### src/rtl/exu_wb_arb_pkg.sv
// Shared types for the execution-unit writeback arbiter: the buffered request
// record and the requester index map.
package exu_wb_arb_pkg;

    localparam int XLEN = 32;

    localparam int WB_ALU = 0;
    localparam int WB_MUL = 1;
    localparam int WB_DIV = 2;
    localparam int WB_LSU = 3;

    typedef struct packed {
        logic [4:0]      rd_addr;
        logic [XLEN-1:0] data;
        logic [XLEN-1:0] instr_tag;
        logic [31:0]     instr;
    } wb_req_t;

endpackage

### src/rtl/exu_wb_arb_if.sv
// Functional-unit writeback requests in, single register-file write port and
// issue back-pressure out.
interface exu_wb_arb_if #(
    parameter int NREQ = 4
);
    import exu_wb_arb_pkg::*;

    logic [NREQ-1:0]            req_valid;
    logic [NREQ-1:0][4:0]       req_rd_addr;
    logic [NREQ-1:0][XLEN-1:0]  req_data;
    logic [NREQ-1:0][XLEN-1:0]  req_instr_tag;
    logic [NREQ-1:0][31:0]      req_instr;

    logic                       wb_rd_wr_en;
    logic [4:0]                 wb_rd_addr;
    logic [XLEN-1:0]            wb_data;
    logic [XLEN-1:0]            wb_instr_tag;
    logic [31:0]                wb_instr;
    logic [NREQ-1:0]            wb_grant;
    logic                       wb_stall;
    logic                       ovf_err;

    modport master (
        output req_valid, req_rd_addr, req_data, req_instr_tag, req_instr,
        input  wb_rd_wr_en, wb_rd_addr, wb_data, wb_instr_tag, wb_instr,
               wb_grant, wb_stall, ovf_err
    );

    modport slave (
        input  req_valid, req_rd_addr, req_data, req_instr_tag, req_instr,
        output wb_rd_wr_en, wb_rd_addr, wb_data, wb_instr_tag, wb_instr,
               wb_grant, wb_stall, ovf_err
    );

endinterface

### src/rtl/wb_fifo.sv
// Per-requester synchronous FIFO of writeback records. A push into a full
// FIFO is accepted only when a pop frees a slot in the same cycle.
module wb_fifo
    import exu_wb_arb_pkg::*;
#(
    parameter int DEPTH = 4
) (
    input  logic                         clk,
    input  logic                         rst,
    input  logic                         push,
    input  wb_req_t                      push_data,
    input  logic                         pop,
    output wb_req_t                      head,
    output logic [$clog2(DEPTH+1)-1:0]   count,
    output logic                         full,
    output logic                         empty
);
    localparam int AW = (DEPTH > 1) ? $clog2(DEPTH) : 1;
    localparam int CW = $clog2(DEPTH + 1);

    wb_req_t         mem_r [DEPTH];
    logic [AW-1:0]   wr_ptr_r;
    logic [AW-1:0]   rd_ptr_r;
    logic [CW-1:0]   count_r;
    logic            do_push_s;
    logic            do_pop_s;

    assign full      = (count_r == CW'(DEPTH));
    assign empty     = (count_r == CW'(0));
    assign count     = count_r;
    assign head      = mem_r[rd_ptr_r];
    assign do_pop_s  = pop && !empty;
    assign do_push_s = push && (!full || do_pop_s);

    // Storage array; contents are don't-care while the FIFO is empty.
    always_ff @(posedge clk) begin
        if (do_push_s) begin
            mem_r[wr_ptr_r] <= push_data;
        end
    end

    // Pointers and occupancy.
    always_ff @(posedge clk) begin
        if (rst) begin
            wr_ptr_r <= '0;
            rd_ptr_r <= '0;
            count_r  <= '0;
        end else begin
            if (do_push_s) begin
                wr_ptr_r <= wr_ptr_r + AW'(1);
            end
            if (do_pop_s) begin
                rd_ptr_r <= rd_ptr_r + AW'(1);
            end
            case ({do_push_s, do_pop_s})
                2'b10:   count_r <= count_r + CW'(1);
                2'b01:   count_r <= count_r - CW'(1);
                default: count_r <= count_r;
            endcase
        end
    end

endmodule

### src/rtl/exu_wb_arb.sv
// Writeback arbiter: buffers each functional unit's completions and grants one
// per cycle to the registered register-file write port, with anti-starvation.
module exu_wb_arb
    import exu_wb_arb_pkg::*;
#(
    parameter int NREQ         = 4,
    parameter int DEPTH        = 4,
    parameter int STARVE_LIMIT = 8
) (
    input  logic              clk,
    input  logic              rst,
    exu_wb_arb_if.slave       bus
);
    localparam int CW = $clog2(DEPTH + 1);
    localparam int WW = $clog2(STARVE_LIMIT + 1);

    wb_req_t          in_req_s   [NREQ];
    wb_req_t          fifo_head_s[NREQ];
    wb_req_t          head_s     [NREQ];
    wb_req_t          sel_s;
    logic [CW-1:0]    count_s    [NREQ];
    logic [WW-1:0]    wait_r     [NREQ];
    logic [NREQ-1:0]  in_ok_s, head_valid_s, starved_s, grant_s;
    logic [NREQ-1:0]  push_s, pop_s, drop_s, full_s, empty_s, near_full_s;

    logic             wb_rd_wr_en_r;
    logic [4:0]       wb_rd_addr_r;
    logic [XLEN-1:0]  wb_data_r;
    logic [XLEN-1:0]  wb_instr_tag_r;
    logic [31:0]      wb_instr_r;
    logic [NREQ-1:0]  wb_grant_r;
    logic             ovf_r;

    // Highest-index set bit wins, matching LSU > DIV > MUL > ALU.
    function automatic logic [NREQ-1:0] pick_highest(input logic [NREQ-1:0] cand);
        logic [NREQ-1:0] onehot;
        onehot = '0;
        for (int i = 0; i < NREQ; i++) begin
            if (cand[i]) begin
                onehot = NREQ'(1) << i;
            end else begin
                onehot = onehot;
            end
        end
        return onehot;
    endfunction

    for (genvar g = 0; g < NREQ; g++) begin : g_req
        assign in_req_s[g].rd_addr   = bus.req_rd_addr[g];
        assign in_req_s[g].data      = bus.req_data[g];
        assign in_req_s[g].instr_tag = bus.req_instr_tag[g];
        assign in_req_s[g].instr     = bus.req_instr[g];
        assign in_ok_s[g]     = bus.req_valid[g] && (bus.req_rd_addr[g] != 5'd0);
        assign near_full_s[g] = (count_s[g] >= CW'(DEPTH - 1));

        wb_fifo #(.DEPTH(DEPTH)) u_fifo (
            .clk       (clk),
            .rst       (rst),
            .push      (push_s[g]),
            .push_data (in_req_s[g]),
            .pop       (pop_s[g]),
            .head      (fifo_head_s[g]),
            .count     (count_s[g]),
            .full      (full_s[g]),
            .empty     (empty_s[g])
        );
    end

    // Effective heads (buffered entry, else bypass of the incoming request) and arbitration.
    always_comb begin
        for (int i = 0; i < NREQ; i++) begin
            head_valid_s[i] = !empty_s[i] || in_ok_s[i];
            head_s[i]       = empty_s[i] ? in_req_s[i] : fifo_head_s[i];
            starved_s[i]    = head_valid_s[i] && (wait_r[i] == WW'(STARVE_LIMIT));
        end
        if (|starved_s) begin
            grant_s = pick_highest(starved_s);
        end else begin
            grant_s = pick_highest(head_valid_s);
        end
    end

    // Queue bookkeeping: a granted bypass never enters the FIFO, a losing one does.
    always_comb begin
        sel_s = '0;
        for (int i = 0; i < NREQ; i++) begin
            pop_s[i]  = grant_s[i] && !empty_s[i];
            push_s[i] = in_ok_s[i] && !(grant_s[i] && empty_s[i]);
            drop_s[i] = push_s[i] && full_s[i] && !pop_s[i];
            if (grant_s[i]) begin
                sel_s = head_s[i];
            end else begin
                sel_s = sel_s;
            end
        end
    end

    // Wait counters, sticky overflow and the registered write port.
    always_ff @(posedge clk) begin
        if (rst) begin
            for (int i = 0; i < NREQ; i++) begin
                wait_r[i] <= '0;
            end
            wb_rd_wr_en_r  <= 1'b0;
            wb_rd_addr_r   <= 5'd0;
            wb_data_r      <= '0;
            wb_instr_tag_r <= '0;
            wb_instr_r     <= 32'd0;
            wb_grant_r     <= '0;
            ovf_r          <= 1'b0;
        end else begin
            for (int i = 0; i < NREQ; i++) begin
                if (head_valid_s[i] && !grant_s[i]) begin
                    if (wait_r[i] != WW'(STARVE_LIMIT)) begin
                        wait_r[i] <= wait_r[i] + WW'(1);
                    end
                end else begin
                    wait_r[i] <= '0;
                end
            end
            wb_rd_wr_en_r  <= |grant_s;
            wb_rd_addr_r   <= sel_s.rd_addr;
            wb_data_r      <= sel_s.data;
            wb_instr_tag_r <= sel_s.instr_tag;
            wb_instr_r     <= sel_s.instr;
            wb_grant_r     <= grant_s;
            ovf_r          <= ovf_r | (|drop_s);
        end
    end

    assign bus.wb_rd_wr_en  = wb_rd_wr_en_r;
    assign bus.wb_rd_addr   = wb_rd_addr_r;
    assign bus.wb_data      = wb_data_r;
    assign bus.wb_instr_tag = wb_instr_tag_r;
    assign bus.wb_instr     = wb_instr_r;
    assign bus.wb_grant     = wb_grant_r;
    assign bus.wb_stall     = |near_full_s;
    assign bus.ovf_err      = ovf_r;

endmodule
### src/flat_wrapper.sv
// flat-port wrapper written by rule: the top's interface ports become plain ports
module exu_wb_arb_flat import exu_wb_arb_pkg::*;
#(
    parameter int NREQ         = 4,
    parameter int DEPTH        = 4,
    parameter int STARVE_LIMIT = 8
)
  (clk, rst, bus_req_valid, bus_req_rd_addr, bus_req_data, bus_req_instr_tag, bus_req_instr, bus_wb_rd_wr_en, bus_wb_rd_addr, bus_wb_data, bus_wb_instr_tag, bus_wb_instr, bus_wb_grant, bus_wb_stall, bus_ovf_err);
  exu_wb_arb_if #(.NREQ(NREQ)) bus_i ();
  input  logic clk;
  input  logic rst;
  input wire logic [$bits(bus_i.req_valid)-1:0] bus_req_valid;
  input wire logic [$bits(bus_i.req_rd_addr)-1:0] bus_req_rd_addr;
  input wire logic [$bits(bus_i.req_data)-1:0] bus_req_data;
  input wire logic [$bits(bus_i.req_instr_tag)-1:0] bus_req_instr_tag;
  input wire logic [$bits(bus_i.req_instr)-1:0] bus_req_instr;
  output wire logic [$bits(bus_i.wb_rd_wr_en)-1:0] bus_wb_rd_wr_en;
  output wire logic [$bits(bus_i.wb_rd_addr)-1:0] bus_wb_rd_addr;
  output wire logic [$bits(bus_i.wb_data)-1:0] bus_wb_data;
  output wire logic [$bits(bus_i.wb_instr_tag)-1:0] bus_wb_instr_tag;
  output wire logic [$bits(bus_i.wb_instr)-1:0] bus_wb_instr;
  output wire logic [$bits(bus_i.wb_grant)-1:0] bus_wb_grant;
  output wire logic [$bits(bus_i.wb_stall)-1:0] bus_wb_stall;
  output wire logic [$bits(bus_i.ovf_err)-1:0] bus_ovf_err;
  assign bus_i.req_valid = bus_req_valid;
  assign bus_i.req_rd_addr = bus_req_rd_addr;
  assign bus_i.req_data = bus_req_data;
  assign bus_i.req_instr_tag = bus_req_instr_tag;
  assign bus_i.req_instr = bus_req_instr;
  assign bus_wb_rd_wr_en = bus_i.wb_rd_wr_en;
  assign bus_wb_rd_addr = bus_i.wb_rd_addr;
  assign bus_wb_data = bus_i.wb_data;
  assign bus_wb_instr_tag = bus_i.wb_instr_tag;
  assign bus_wb_instr = bus_i.wb_instr;
  assign bus_wb_grant = bus_i.wb_grant;
  assign bus_wb_stall = bus_i.wb_stall;
  assign bus_ovf_err = bus_i.ovf_err;
  exu_wb_arb #(.NREQ(NREQ), .DEPTH(DEPTH), .STARVE_LIMIT(STARVE_LIMIT)) u_core (.clk(clk), .rst(rst), .bus(bus_i));
endmodule
### config.mk
export PLATFORM = asap7
export DESIGN_NAME = exu_wb_arb_flat
export DESIGN_NICKNAME = d
export VERILOG_FILES = /design/src/rtl/exu_wb_arb_pkg.sv /design/src/rtl/exu_wb_arb_if.sv /design/src/rtl/wb_fifo.sv /design/src/rtl/exu_wb_arb.sv /design/src/flat_wrapper.sv
export SDC_FILE = /design/constraint.sdc
export NUM_CORES = 2
export LEC_CHECK = 0
export BUFFER_PORTS_ARGS = -buffer_cell BUFx2_ASAP7_75t_R
export CORE_MARGIN = 1
export CORE_UTILIZATION = 53
export CORNER = WC
export CTS_CLUSTER_SIZE = 28
export DETAILED_ROUTE_END_ITERATION = 8
export PLACE_DENSITY = 0.84
export RECOVER_POWER = 50
export SETUP_SLACK_MARGIN = 30.0
export SYNTH_ARGS = -nofsm -noshare
export SYNTH_HDL_FRONTEND = slang
export SYNTH_SLANG_ARGS = --single-unit
### constraint.sdc
# times in ps, capacitances in fF
create_clock -name clk -period 730 [get_ports clk]
set_input_delay 36.5 -clock clk [delete_from_list [all_inputs] [get_ports clk]]
set_output_delay 36.5 -clock clk [all_outputs]
set_load 0.5 [all_outputs]
==> metrics.yaml <==
io_pins: 518
die_x_um: 50.3
clock_path_buffers: 3
grt_pass1_vias: 87500
synth_top_cell_area_share_pct: 41.9
viasPerCell: 8.38
syn-cell-area_mm2: 0.00124
avgSynthCellArea_um2: 0.125
synth_area_leaders: "DFFHQNx1, OA211x2, NAND2x1"
arrival_ps: 825
period_share_pct: 96.9
cts_buffers: 95
crit_chain: "NAND3x1 -> AOI21x1 -> OA222x2 -> OR4x1 -> NAND2x2 -> OR4x1 -> BUFx2 -> AO21x2"
synth_area_leader_cell: "DFFHQNx1"
post_dp_cell_area_mm2: 0.00125
fmax_mhz: 1410
core_area_mm2: 0.00232
overflow: 0
drc: 0
hold_viol_final: 0
first_iter_violations: 2789
finalClockSkew_ps: 18.8
peakVddDrop_mv: 3.58
layout.cells.non_filler: 11900
seq_area_um2: 518
die_area_mm2: 0.00253
cp-start-kind: "flop"
rows: 178
p_per_area_mw_per_mm2: 6320
hold-worst-slack_ps: 17.8
power_leakage_uw: 17.6
num_vias: 99500
drt_pass1_iterations: 5
path_clk_slew_ps: 23
totalWireLength_um: 35600
crit_slowest_cell: "DFFHQNx1"
cp_max_fo: 23
cts_sinks: 1775
ys_types: 40
p_total_uw: 8920
yosys_warnings: 1
maxCapViolations: 0
setup_tns_ps: 0
die_h_um: 50.3
wl_m3_um: 16500
wl_m2_um: 10200
min_from: "bus_req_instr_tag[0]"
cpPeakStageDelay_ps: 121
setup_viol: 0
wl_m4_um: 6800
fin_area_mm2: 0.00141
rsz0062_at_grt: "no"
reg2reg_from: "u_core.g_req[1].u_fifo.count[1]$_SDFFE_PP0P_"
cp-end-kind: "flop"
crit_top_cell: "OR4x1"
final_layout_size_suffix_gt1_share_pct: 44.7
wl_per_cell_um: 3.00
grt_max_degree: 117
worst_pin_slew_ps: 299
postSynthCellCount: 9852
min_period_ps: 708
drv_slew: 0
place_inst: 10300
h-tree-depth: 3
startpoint: "u_core.g_req[1].u_fifo.count[1]$_SDFFE_PP0P_"
crit_type: "flop to flop"
portBuffers: 517
place.gp.congestion: 0.620
cts_tree: "done"
antenna_cells: 0
grt_use_total_pct: 16.1
outcome: "complete, no violations"
postRouteAntennaNets: 0
ys_ff_latch: 1775
nNetsFinal: 11800
place_hpwl_um: 23300
seq_area_frac_synth_pct: 41.9
fillCellCount: 9991
cts-root-buf: "BUFx16f"
worstPathRequired_ps: 847
hold_class: "input pin to flop"
slew_headroom_pct: 6.53
area_growth_pct: 14.1
multi_input_area_um2: 602
synth_nets: 10300
clkLatencyLatePin_ps: 146
grt_first_pass_wirelength_um: 51600
initial_core_util_pct: 53.3
==> metal layers <==
metal / vias to the layer above / global-route usage, % / part of all wire, %
M2: 52600 / 34.8 / 29
M3: 9513 / 31.5 / 47
M4: 1091 / 7.30 / 19
M1: 36300 / - / -
M5: 34 / 5.50 / 5.4
M7: - / 0.284 / 0.21
M6: 8 / 0.00482 / 0.059
==> what timing repair did <==
| item | 4_1_cts | 5_1_grt |
|---|---|---|
| setup endpoints to repair | 0 | 30 |
| endpoints found under the hold margin | 1734 | 0 |
| hold buffers | 1438 | 0 |
| gates resized for setup | 0 | 4 |
| setup buffers | 0 | 2 |
==> report_power, final <==
part | total, uW | internal, uW | switching, uW
clock network | 2030 | 1220 | 808
logic | 2760 | 1610 | 1140
registers | 4130 | 3610 | 515
==> registers in the layout, indices dropped and copies added (netlist names), named ones only <==
register	count
u_core.bus.wb_instr	32
u_core.bus.wb_data	32
u_core.bus.wb_rd_wr_en	1
u_core.g_req.u_fifo.mem_r	1616
u_core.bus.wb_grant	4
u_core.g_req.u_fifo.count	12
u_core.g_req.u_fifo.rd_ptr_r	8
u_core.wait_r	16
u_core.bus.ovf_err	1
u_core.bus.wb_instr_tag	32
u_core.g_req.u_fifo.wr_ptr_r	8
u_core.bus.wb_rd_addr	5
==> metrics by stage <==
stage / setup WS [ps] / util (%)
4_1_cts: 49.4 / 60.9
2_1_floorplan: 133 / -
5_1_grt: 14.5 / 60.9
6_report: 22.4 / 60.9
3_3_place_gp: 21.1 / 54.1
3_5_place_dp: 18.9 / 54.1
==> synth_stat cells <==
cell type / instances
DFFHQNx1: 1775
OAI21x1: 15
OA222x2: 1
AO21x2: 231
AO221x1: 83
OR4x1: 17
NAND2x1: 1544
AO32x1: 19
AO31x2: 6
BUFx2: 748
AOI22x1: 1
AND4x1: 13
NAND3x1: 7
BUFx3: 89
NOR3x1: 4
BUFx12f: 2
AO22x1: 1
AO22x2: 1
OA21x2: 1107
AND3x1: 40
OA211x2: 1175
OR2x2: 3
OA31x2: 2
AND2x2: 30
AOI21x1: 14
AOI211x1: 4
BUFx4f: 10
OR5x1: 7
XNOR2x2: 10
OR3x1: 174
NOR2x1: 496
BUFx6f: 10
BUFx5: 1
INVx1: 1165
XNOR2x1: 1
AO211x2: 5
XOR2x2: 6
AO222x2: 87
AO21x1: 947
NAND2x2: 1
==> cells by family after synthesis <==
group	count (synthesis)	share of synthesized area, %
buf+inv	2025	9.43
flops	1775	41.9
xor+xnor	17	0.222
compound gates	3699	31.8
simple gates	2336	16.6
==> final cells by class <==
class | instances | area share, %
Sequential cell | 1775 | 36.7
Inverter | 1165 | 3.63
Clock buffer | 149 | 3.58
Multi-Input combinational cell | 6052 | 42.7
Clock inverter | 20 | 0.180
Tap cell | 446 | 0.922
Timing Repair Buffer | 2258 | 12.3
==> placed cells by master (no fill, tap or decap), drive strengths merged, types with 6 or more instances in the layout <==
cell type	instances
BUF	2407
DFFHQN	1775
NAND2	1545
INV	1182
AO21	1178
OA211	1175
OA21	1107
NOR2	496
OR3	174
AO222	87
AO221	83
AND3	40
AND2	30
AO32	19
OR4	17
OAI21	15
AOI21	14
AND4	13
XNOR2	11
OR5	7
NAND3	7
AO31	6
XOR2	6
==> final timing paths <==
path / endpoint / slack, ps / cells after the start
setup / recovery: u_core.g_req[2].u_fifo.mem_r[1][90]$_DFFE_PP_ / 22 / 8
hold / removal: u_core.g_req[0].u_fifo.mem_r[3][32]$_DFFE_PP_ / 18 / 5
setup reg to reg: u_core.g_req[2].u_fifo.mem_r[1][90]$_DFFE_PP_ / 22 / 8
hold reg to reg: u_core.g_req[3].u_fifo.wr_ptr_r[1]$_SDFFE_PP0P_ / 95 / 1
==> critical path, delay by kind of cell, from the launching register on <==
kind                   cells  cell delay [ps]
AO/OA/AOI/OAI              3              187
buffers and inverters      1              105
flip-flops                 1              121
AND/OR/NAND/NOR            4              248
Note: power is estimated with default switching activity, not from simulation.
